[src/rtl/tt_seq_pkg.sv]
// Shared types and sizes for the truth-table sequencer and its comparator.
package tt_seq_pkg;
  localparam int IDX_W = 2;
  localparam int TT_W  = 4;
  localparam int CNT_W = 4;

  typedef enum logic [1:0] {
    IDLE   = 2'd0,
    SETTLE = 2'd1,
    SAMPLE = 2'd2,
    DONE   = 2'd3
  } state_e;
endpackage

[src/rtl/tt_seq_cmp.sv]
// Dual 4-bit table comparator; only instantiated when TT_SEQ_COMPARE_EN is defined.
module tt_seq_cmp
  import tt_seq_pkg::*;
(
  input  logic [TT_W-1:0] tt1,
  input  logic [TT_W-1:0] tt2,
  input  logic [TT_W-1:0] exp1,
  input  logic [TT_W-1:0] exp2,
  output logic            match
);
  assign match = (tt1 == exp1) && (tt2 == exp2);
endmodule

[src/rtl/tt_sequencer.sv]
// Sweeps a 2-input function unit through 00,01,10,11 and captures both outputs
// as 4-bit truth tables. Optional table compare under macro TT_SEQ_COMPARE_EN.
//
// state  | meaning
// IDLE   | waiting for start; tables hold last sweep
// SETTLE | x_o/y_o driven, counting down SETTLE_CYCLES
// SAMPLE | capture s1_i/s2_i into tt1/tt2 at idx
// DONE   | one-cycle completion pulse, idx returns to 0
module tt_sequencer
  import tt_seq_pkg::*;
#(
  parameter int SETTLE_CYCLES = 1
) (
  input  logic            clk,
  input  logic            reset,
  input  logic            start,
  output logic            x_o,
  output logic            y_o,
  input  logic            s1_i,
  input  logic            s2_i,
  output logic            busy,
  output logic            done,
  output logic [TT_W-1:0] tt1,
  output logic [TT_W-1:0] tt2,
  input  logic [TT_W-1:0] exp1,
  input  logic [TT_W-1:0] exp2,
  output logic            match
);
  localparam logic [CNT_W-1:0] SETTLE_LD = CNT_W'(SETTLE_CYCLES);
  localparam logic [IDX_W-1:0] IDX_LAST  = IDX_W'(TT_W - 1);

  state_e            state_q, state_d;
  logic [IDX_W-1:0]  idx_q, idx_d;
  logic [CNT_W-1:0]  cnt_q, cnt_d;
  logic [TT_W-1:0]   tt1_q, tt1_d;
  logic [TT_W-1:0]   tt2_q, tt2_d;

  always_comb begin
    state_d = state_q;
    idx_d   = idx_q;
    cnt_d   = cnt_q;
    tt1_d   = tt1_q;
    tt2_d   = tt2_q;
    case (state_q)
      IDLE: begin
        if (start) begin
          tt1_d   = '0;
          tt2_d   = '0;
          idx_d   = '0;
          cnt_d   = SETTLE_LD;
          state_d = SETTLE;
        end
      end
      SETTLE: begin
        // terminal count at 1 gives exactly SETTLE_CYCLES cycles in this state
        if (cnt_q <= CNT_W'(1)) begin
          cnt_d   = '0;
          state_d = SAMPLE;
        end else begin
          cnt_d = cnt_q - 1'b1;
        end
      end
      SAMPLE: begin
        tt1_d[idx_q] = s1_i;
        tt2_d[idx_q] = s2_i;
        if (idx_q == IDX_LAST) begin
          state_d = DONE;
        end else begin
          idx_d   = idx_q + 1'b1;
          cnt_d   = SETTLE_LD;
          state_d = SETTLE;
        end
      end
      DONE: begin
        idx_d   = '0;
        state_d = IDLE;
      end
      default: state_d = IDLE;
    endcase
  end

  always_ff @(posedge clk) begin
    if (reset) begin
      state_q <= IDLE;
      idx_q   <= '0;
      cnt_q   <= '0;
      tt1_q   <= '0;
      tt2_q   <= '0;
    end else begin
      state_q <= state_d;
      idx_q   <= idx_d;
      cnt_q   <= cnt_d;
      tt1_q   <= tt1_d;
      tt2_q   <= tt2_d;
    end
  end

  assign x_o  = idx_q[1];
  assign y_o  = idx_q[0];
  assign busy = (state_q != IDLE);
  assign done = (state_q == DONE);
  assign tt1  = tt1_q;
  assign tt2  = tt2_q;

`ifdef TT_SEQ_COMPARE_EN
  logic cmp_match;
  logic match_q, match_d;

  tt_seq_cmp u_cmp (
    .tt1   (tt1_q),
    .tt2   (tt2_q),
    .exp1  (exp1),
    .exp2  (exp2),
    .match (cmp_match)
  );

  // tables are complete by DONE, so the result latches there and holds
  always_comb begin
    match_d = match_q;
    if (state_q == IDLE && start) match_d = 1'b0;
    else if (state_q == DONE)     match_d = cmp_match;
  end

  always_ff @(posedge clk) begin
    if (reset) match_q <= 1'b0;
    else       match_q <= match_d;
  end

  assign match = match_q;
`else
  logic unused_exp;
  assign unused_exp = ^{exp1, exp2};
  assign match      = 1'b0;
`endif
endmodule

[config.mk]
export PLATFORM = ihp-sg13g2
export DESIGN_NAME = tt_sequencer
export DESIGN_NICKNAME = d
export VERILOG_FILES = /design/src/rtl/tt_seq_pkg.sv /design/src/rtl/tt_seq_cmp.sv /design/src/rtl/tt_sequencer.sv
export SDC_FILE = /design/constraint.sdc
export NUM_CORES = 1
export LEC_CHECK = 0
export CAP_MARGIN = 25
export CORE_AREA = 18 18 81 84
export DETAILED_ROUTE_END_ITERATION = 16
export DIE_AREA = 0 0 99 102
export DONT_BUFFER_PORTS = 1
export PLACE_DENSITY_LB_ADDON = 0.2
export SYNTH_ARGS = -nofsm -noshare
export SYNTH_HDL_FRONTEND = slang
export SYNTH_SLANG_ARGS = --single-unit
[constraint.sdc]
create_clock -name clk -period 0.9 [get_ports clk]
set_clock_uncertainty 0.1 [all_clocks]
set_input_delay 0.09 -clock clk [delete_from_list [all_inputs] [get_ports clk]]
set_output_delay 0.09 -clock clk [all_outputs]
set_load 0.02 [all_outputs]
==> flow_metrics.py, run 1 <==
metrics = {
    "critical_path": {
        "crit_arrival_ns": 0.94,
        "critPathSlowestCell": "dfrbpq_2",
        "start_kind": "flop",
        "critPathCaptureType": "flop",
        "r2r_slack_ns": -0.06,
        "critPathMaxStageDelay_ns": 0.21,
        "critPathRequiredTime_ns": 0.88,
        "crit_path_cell_trace": "buf_2, nor2b_2, a22oi_1, o21ai_1, a21oi_1",
        "crit_family": "compound AO/OA/AOI/OAI gates",
        "critical_path_buf_inv_count": 1,
        "path_class": "reg -> reg",
        "critical_path.max_fanout": 4,
    },
    "route": {
        "first_iter_violations": 70,
        "first_pass_iters": 4,
        "viasPerCell": 5.623,
        "wl_metal2_um": 1611,
        "route.detailed.drc": 0,
        "wl_metal3_um": 1159,
        "wl_metal4_um": 134,
        "wire_per_inst_um": 21.14,
        "postRouteAntennaNets": 0,
        "vias": 776,
        "wl_um": 2918,
    },
    "sta": {
        "drv_fanout": 0,
        "setup_viol": 13,
        "final-hold-violation-count": 16,
        "max_freq_mhz": 1038,
        "min_period_ns": 0.9638,
        "maxSlewHeadroom": 0.9232,
        "drv_slew": 0,
        "worstMarginPinSlew_ns": 0.1926,
        "timing.hold.ws_ns": -0.1566,
        "rsz0062_at_grt": "true",
        "worst_slack_ns": -0.06380,
        "tns_ns": -0.4350,
        "timing.final.crit_share": 1.071,
    },
    "clocking": {
        "cts_buffer_depth": 2,
        "cts_buffers": 5,
        "clk_pin_slew_worst_paths_ns": 0.05,
        "htreeDepth": 2,
        "cts-root-buf": "buf_2",
        "clock_latency_ns": 0.19,
        "clkSinkCount": 16,
        "cts_tree": "built",
    },
    "placement": {
        "post-place-ws_ns": -0.01990,
        "portBuffers": 0,
        "dp_hpwl_um": 2111,
        "gp_congestion": 0.4406,
        "place_area_sq_um": 1753,
        "place_inst": 131,
    },
    "pwr": {
        "ir_drop_uv": 6549,
        "swShare": 0.1702,
        "combPwrFrac": 0.090,
        "intPower_mw": 1.141,
        "p_clk_frac": 0.193,
        "total_power_mw": 1.376,
        "power_frac_seq": 0.717,
        "p_per_area_nw_per_um2": 699.4,
        "p_leak_nw": 137.7,
        "power.switching_mw": 0.2341,
    },
    "die": {
        "start_util": 0.3837,
        "die_h_um": 102,
        "io_pins": 26,
        "core_sq_um": 4010,
        "die_w_um": 99,
        "fp.dieArea_sq_um": 10100,
        "n_tap_cell": 0,
        "rows": 17,
    },
    "final_layout": {
        "diodes": 0,
        "layoutNonFillerInstCount": 138,
        "drive_gt1_frac": 0.2246,
        "final_area_sq_um": 1967,
        "area_growth_pct": 27.83,
        "fin_util": 0.4905,
        "nets": 153,
    },
    "logic_synthesis": {
        "ys_types": 24,
        "yosysSeqAreaShare": 0.5095,
        "synth-seq-cells": 16,
        "synth_area_sq_um": 1539,
        "synth_area_per_cell_sq_um": 15.70,
        "synthFlopType": "dfrbpq_1",
        "synth_top_area_frac": 0.5095,
        "syn_inst": 98,
        "synthTopCellsByArea": "dfrbpq_1 51%, a21oi_1 8.8%, o21ai_1 5.9%",
        "synth_commonest_cells": "16 x dfrbpq_1, 15 x a21oi_1, 10 x nand2_1, 10 x o21ai_1, 9 x nand3_1",
        "ys_warn_count": 1,
        "yosysMostFrequentCell": "dfrbpq_1",
        "yosys.area.top_type": "dfrbpq_1",
    },
    "outcome": {
        "status": "complete, but fails checks",
        "violations": "negative hold slack, negative setup slack",
    },
    "global_route": {
        "grt_overflow": 0,
        "grt_max_degree": 17,
        "grt_pass1_wl_um": 4780,
        "grt_pass1_vias": 778,
        "grt.total_usage": 0.04443,
        "antenna_found_initial": 0,
    },
    "min_path": {
        "min_path_type": "in -> reg",
    },
    "run": {
        "max_cap_viol_count": 0,
    },
}
state kept, by name, indices dropped and copies added (netlist names):
name and cells:
tt1 4, state_q 2, cnt_q 4, tt2 4
idx_q 2
power groups by stage:
stage | combinational (mW) | sequential (mW) | clock [mW]
final | 0.124 | 0.987 | 0.265
after global routing | 0.138 | 0.985 | 0.315
after CTS | 0.108 | 0.985 | 0.279
after detailed placement | 0.0942 | 0.998 | 0
after global placement | 0.0939 | 0.998 | 0
after floorplan | 0.0744 | 0.998 | 0
final timing paths:
kind                   start    endpoint  depth (start not counted)
setup / recovery  state_q[1]    cnt_q[1]                          5
setup reg to reg  state_q[1]    cnt_q[1]                          5
hold reg to reg     cnt_q[3]    cnt_q[3]                          2
hold / removal         reset  state_q[0]                          1
layer usage:
metal / track usage / share of wire / vias up
Metal1: - / - / 411
Metal3: 0.06094 / 0.40 / 32
Metal5: 0 / 0.0041 / -
Metal4: 0.005172 / 0.046 / 6
Metal2: 0.1180 / 0.55 / 327
repair_timing:
| item | in CTS | in global routing |
|---|---|---|
| resized for setup | 13 | 12 |
| pin swaps | 7 | 5 |
| setup buffers | 2 | 0 |
| setup endpoints to repair | 14 | 18 |
| hold endpoints to repair | 16 | 16 |
area by class of cell:
cell class | count | area (sq um)
Multi-Input combinational cell | 71 | 696.7
Inverter | 5 | 41.73
Tie cell | 17 | 123.4
Timing Repair Buffer | 24 | 268.5
Sequential cell | 16 | 791.1
Clock buffer | 5 | 45.36
Fill cell | 231 | 2043
cells by family (layout without fill, tap and decap cells):
family | count (synthesis) | count (layout) | synth area share
AND/OR/NAND/NOR | 43 | 43 | 0.2512
AO/OA/AOI/OAI | 28 | 28 | 0.1709
flip-flops | 16 | 16 | 0.5095
buffers and inverters | 9 | 34 | 0.05897
other | 2 | 17 | 0.009434
layout by cell type (no fill, tap or decap), types with 2 or more instances in the layout:
cell type / instances
nand2_1: 7
buf_8: 3
nand2_2: 3
nor2b_1: 4
nor3_2: 2
nor2b_2: 2
nand3_1: 9
o21ai_1: 10
or3_1: 2
inv_1: 3
nor2_1: 7
a21oi_1: 13
a21oi_2: 2
or2_1: 2
dfrbpq_2: 4
dfrbpq_1: 12
tiehi: 16
buf_1: 16
a22oi_1: 2
buf_2: 9
(Power assumes the default switching activity.)
==> inputs of run 2 (changes only) <==
Settings changed: SETUP_SLACK_MARGIN set to 0.2.
Clock period 0.9 ns to 1.05 ns, I/O delays scaled along.
==> flow_metrics.py, run 2 (synthesis gave the netlist of run 1 again) <==
metrics = {
    "outcome": {
        "status": "complete, but fails checks",
        "violations": "negative hold slack",
    },
    "final_layout": {
        "final_area_sq_um": 1918,
        "drive_gt1_frac": 0.2519,
        "diodes": 0,
        "layoutNonFillerInstCount": 135,
        "area_growth_pct": 24.65,
        "nets": 147,
        "nFillCells": 255,
        "layout_commonest_cell": "tiehi",
        "final_cell_mix": "16 x tiehi, 14 x a21oi_1, 12 x dfrbpq_1",
        "fin_util": 0.4783,
    },
    "route": {
        "route.detailed.drc": 0,
        "wire_per_inst_um": 22.01,
        "vias": 769,
        "wl_um": 2972,
        "first_iter_violations": 52,
        "first_pass_iters": 4,
        "viasPerCell": 5.696,
        "postRouteAntennaNets": 0,
    },
    "clocking": {
        "clk_pin_slew_worst_paths_ns": 0.05,
        "cts_buffer_depth": 2,
        "htreeDepth": 2,
        "cts_buffers": 5,
        "cts_tree": "built",
        "clock_latency_ns": 0.19,
        "clkSinkCount": 16,
        "cts-root-buf": "buf_2",
    },
    "min_path": {
        "hold_depth": 1,
        "min_path_type": "in -> reg",
        "min_from": "reset",
        "min_to": "state_q[1]",
    },
    "global_route": {
        "grt_max_degree": 17,
        "grt.total_usage": 0.04422,
        "antenna_found_initial": 0,
        "grt_pass1_vias": 746,
        "grt_overflow": 0,
        "grt_pass1_wl_um": 4687,
    },
    "sta": {
        "worstMarginPinSlew_ns": 0.1966,
        "min_period_ns": 0.9554,
        "final-hold-violation-count": 16,
        "timing.hold.ws_ns": -0.1369,
        "max_freq_mhz": 1047,
        "maxSlewHeadroom": 0.9216,
        "worst_slack_ns": 0.09456,
        "setup_viol": 0,
        "tns_ns": 0,
        "drv_fanout": 0,
        "rsz0062_at_grt": "true",
        "drv_slew": 0,
        "timing.final.crit_share": 0.9099,
    },
    "critical_path": {
        "r2r.worst_path.cells": 5,
        "reg2reg_to": "cnt_q[3]",
        "r2r-start": "state_q[0]",
        "startpoint": "state_q[0]",
        "critical_path.max_fanout": 4,
        "critical_path_buf_inv_count": 1,
        "crit_path_cell_trace": "buf_1, or2_1, a22oi_1, a21oi_1, nor3_2",
        "crit_family": "compound AO/OA/AOI/OAI gates",
        "r2r_slack_ns": 0.09,
        "start_kind": "flop",
        "crit_arrival_ns": 0.92,
        "critPathMaxStageDelay_ns": 0.20,
        "critPathRequiredTime_ns": 1.02,
        "critPathSlowestCell": "dfrbpq_2",
        "path_class": "reg -> reg",
        "critPathCaptureType": "flop",
    },
    "pwr": {
        "p_leak_nw": 136.0,
        "ir_drop_uv": 2816,
        "swShare": 0.1707,
        "intPower_mw": 1.005,
        "p_per_area_nw_per_um2": 631.8,
        "power_frac_seq": 0.699,
        "p_clk_frac": 0.220,
        "power.switching_mw": 0.2069,
        "combPwrFrac": 0.081,
        "total_power_mw": 1.212,
    },
    "placement": {
        "portBuffers": 0,
        "dp_hpwl_um": 2047,
        "gp_congestion": 0.4514,
        "place_inst": 113,
        "place_area_sq_um": 1624,
        "post-place-ws_ns": 0.03862,
    },
    "die": {
        "rows": 17,
        "start_util": 0.3837,
        "io_pins": 26,
        "die_w_um": 99,
        "core_sq_um": 4010,
        "n_tap_cell": 0,
        "fp.dieArea_sq_um": 10100,
        "die_h_um": 102,
    },
    "run": {
        "max_cap_viol_count": 0,
    },
}
-- run 2: cell count changes in the layout (fill, tap and decap cells not counted), moves of 2 or more --
cell,change
nor2b_2,+2
buf_2,+2
nor2b_1,-2
buf_1,-5
-- run 2: how the worst max path moves through the flow --
stage,to,slack (ns),depth (start not counted)
global placement,cnt_q[0],0.07,3
finish,cnt_q[3],0.09,5
global route,done,0.03,4
floorplan,cnt_q[1],0.19,5
CTS,cnt_q[3],0.09,5
detailed placement,cnt_q[0],0.04,3
-- run 2: area by class of cell --
cell class	instances	area (sq um)	area share
repair buffers	18	206.8	0.1079
multi-input cells	71	700.4	0.3652
clock buffers	8	67.13	0.03500
flip-flops and latches	16	791.1	0.4125
inverters	5	29.03	0.01514
tie cells	17	123.4	0.06433
-- run 2: worst reg2reg max path, stage by stage, from the launching register on --
cell and delay [ns]:
dfrbpq_2 0.20, buf_1 0.08, or2_1 0.10, a22oi_1 0.17, a21oi_1 0.09, nor3_2 0.09
-- run 2: what timing repair did --
| item | 4_1_cts | 5_1_grt |
|---|---|---|
| pin swaps | 14 | 15 |
| endpoints found under the hold margin | 16 | 16 |
| setup buffers | 9 | 5 |
| endpoints found under the setup margin | 17 | 18 |
| resized for setup | 12 | 12 |
-- run 2: power by group through the flow --
stage	Sequential [mW]	Clock, mW	Combinational (mW)
finish	0.847	0.267	0.0983
global route	0.846	0.307	0.110
global placement	0.860	0	0.0644
detailed placement	0.860	0	0.0658
CTS	0.846	0.277	0.0781
floorplan	0.857	0	0.0642
-- run 2: per-layer routing --
layer   GRT usage  vias to the layer above  wire [um]
Metal1          -                      406          -
Metal5          0                        -          0
Metal3    0.06615                       15       1158
Metal2     0.1157                      348       1752
Metal4          0                        0         60
==> inputs of run 3 (changes only) <==
--- a/config.mk
+++ b/config.mk
@@ -7,2 +7,3 @@
 export LEC_CHECK = 0
+export ABC_AREA = 1
 export CAP_MARGIN = 25
==> constraint.sdc (replaced) <==
create_clock -name clk -period 1.05 [get_ports clk]
set_clock_uncertainty 0.1 [all_clocks]
set_input_delay 0.1575 -clock clk [delete_from_list [all_inputs] [get_ports clk]]
set_output_delay 0.1575 -clock clk [all_outputs]
set_load 0.02 [all_outputs]
==> flow_metrics.py, run 3 <==
metrics = {
    "critical_path": {
        "crit_arrival_ns": 0.71,
        "reg2reg_to": "tt2[2]",
        "r2r_slack_ns": 0.11,
        "critical_path.max_fanout": 3,
        "r2r.worst_path.cells": 6,
        "r2r-start": "state_q[1]",
        "critPathCaptureType": "output port",
        "path_class": "reg -> out",
        "critPathRequiredTime_ns": 0.79,
        "startpoint": "state_q[1]",
        "start_kind": "flop",
    },
    "logic_synthesis": {
        "synth_area_sq_um": 1533,
        "ys_types": 19,
        "yosys.area.top_type": "dfrbpq_1",
        "synthTopCellsByArea": "dfrbpq_1 51%, nand2_1 11%, a21oi_1 10%",
        "yosysSeqAreaShare": 0.5112,
        "synth_commonest_cells": "23 x nand2_1, 17 x a21oi_1, 16 x dfrbpq_1",
        "synthFlopType": "dfrbpq_1",
        "synth_top_area_frac": 0.5112,
        "yosysMostFrequentCell": "nand2_1",
        "syn_inst": 106,
        "synth_area_per_cell_sq_um": 14.46,
        "ys_warn_count": 1,
        "synth-seq-cells": 16,
    },
    "outcome": {
        "violations": "negative hold slack",
        "status": "complete, but fails checks",
    },
    "route": {
        "viasPerCell": 5.151,
        "first_pass_iters": 6,
        "first_iter_violations": 74,
        "wl_metal2_um": 1770,
        "vias": 752,
        "wire_per_inst_um": 19.60,
        "route.detailed.drc": 0,
        "wl_metal3_um": 1003,
        "wl_um": 2861,
        "wl_metal4_um": 73,
        "postRouteAntennaNets": 0,
    },
    "final_layout": {
        "diodes": 0,
        "drive_gt1_frac": 0.2945,
        "final_cell_mix": "21 x nand2_1, 16 x tiehi, 13 x buf_1",
        "area_growth_pct": 29.94,
        "layout_commonest_cell": "nand2_1",
        "nets": 158,
        "final_area_sq_um": 1992,
    },
    "sta": {
        "drv_slew": 0,
        "tns_ns": 0,
        "setup_viol": 0,
        "rsz0062_at_grt": "true",
        "timing.hold.ws_ns": -0.09062,
        "final-hold-violation-count": 14,
        "drv_fanout": 0,
        "min_period_ns": 0.9654,
        "max_freq_mhz": 1036,
        "timing.final.crit_share": 0.9194,
        "worstMarginPinSlew_ns": 0.1581,
        "maxSlewHeadroom": 0.9369,
    },
    "placement": {
        "dp_hpwl_um": 2059,
        "place_area_sq_um": 1673,
        "gp_congestion": 0.4517,
        "portBuffers": 0,
    },
    "die": {
        "n_tap_cell": 0,
        "rows": 17,
        "die_w_um": 99,
        "io_pins": 26,
        "fp.dieArea_sq_um": 10100,
        "core_sq_um": 4010,
        "start_util": 0.3824,
        "die_h_um": 102,
    },
    "run": {
        "max_cap_viol_count": 0,
    },
    "pwr": {
        "ir_drop_uv": 2815,
        "p_per_area_nw_per_um2": 626.2,
        "p_leak_nw": 134.9,
    },
    "global_route": {
        "grt_max_degree": 16,
        "grt_overflow": 0,
        "grt_pass1_wl_um": 4428,
        "grt.total_usage": 0.04214,
        "grt_pass1_vias": 715,
        "antenna_found_initial": 0,
    },
    "clocking": {
        "cts-root-buf": "buf_2",
        "cts_buffer_depth": 2,
        "clk_pin_slew_worst_paths_ns": 0.05,
        "clkSinkCount": 16,
        "clock_latency_ns": 0.19,
        "cts_tree": "built",
        "holdBufCountCts": 2,
        "htreeDepth": 2,
        "cts_buffers": 5,
    },
    "min_path": {
        "hold_depth": 1,
        "min_to": "cnt_q[2]",
        "min_path_type": "in -> reg",
        "min_from": "reset",
    },
}
## run 3: cell count changes in the layout (fill, tap and decap cells not counted), moves of 5 or more
cell,previous run,this run
nand2_1,8,21
a21oi_2,1,9
a21oi_1,14,8
inv_1,4,9
nand3_1,9,3
## run 3: power by group
part	internal [mW]	total, mW	switching, mW
clock	0.126	0.266	0.140
sequential	0.843	0.857	0.0140
combinational	0.0516	0.125	0.0731
## run 3: worst max-delay path, stage by stage (launching register included)
cell and delay, ns:
dfrbpq_2 0.22, buf_1 0.09, nand2_1 0.07, inv_2 0.06, buf_8 0.08
## run 3: cell families (layout without fill, tap and decap cells)
logic type	Yosys count	count (layout)	synth area share
buf+inv	16	41	0.06272
compound gates	23	23	0.1361
simple gates	48	48	0.2710
xor+xnor	1	1	0.009467
flops	16	16	0.5112
other cells	2	17	0.009467
## run 3: per-stage QoR
step,power [mW],hold slack (ns),std cells,util,setup slack [ns]
after floorplan,0.9404,0.1102,121,-,0.1486
after global placement,0.9571,0.1174,124,0.4172,0.09951
after detailed placement,0.9586,0.1185,124,0.4172,0.09259
after CTS,1.237,-0.09144,141,0.4729,0.1181
after global routing,1.296,-0.1054,146,0.4968,0.02354
final,1.248,-0.09062,146,0.4968,0.08464
## run 3: per-layer routing
| layer | global-route usage | part of all wire |
|---|---|---|
| Metal4 | 0 | 0.026 |
| Metal3 | 0.05314 | 0.35 |
| Metal2 | 0.1227 | 0.62 |
| Metal5 | 0 | 0.0045 |
## run 3: timing repair
| action | CTS | global route |
|---|---|---|
| gates resized for setup | 13 | 15 |
| setup endpoints to repair | 18 | 20 |
| pin swaps | 6 | 8 |
| setup buffers | 7 | 5 |
| hold endpoints to repair | 15 | 14 |
## run 3: worst max path at each step
stage	endpoint	slack, ns	cells past startpoint
6_report	done	0.08	4
5_1_grt	done	0.02	4
4_1_cts	idx_q[1]	0.12	7
3_5_place_dp	tt2[1]	0.09	5
3_3_place_gp	tt2[1]	0.1	5
2_1_floorplan	idx_q[1]	0.15	7
## run 3: cell type report
class	instances	area, sq um
Inverter	14	88.91
Tie cell	17	123.4
Sequential cell	16	791.1
Clock buffer	8	67.13
Timing Repair Buffer	19	212.3
Fill cell	241	2018
Multi-Input combinational cell	72	709.4
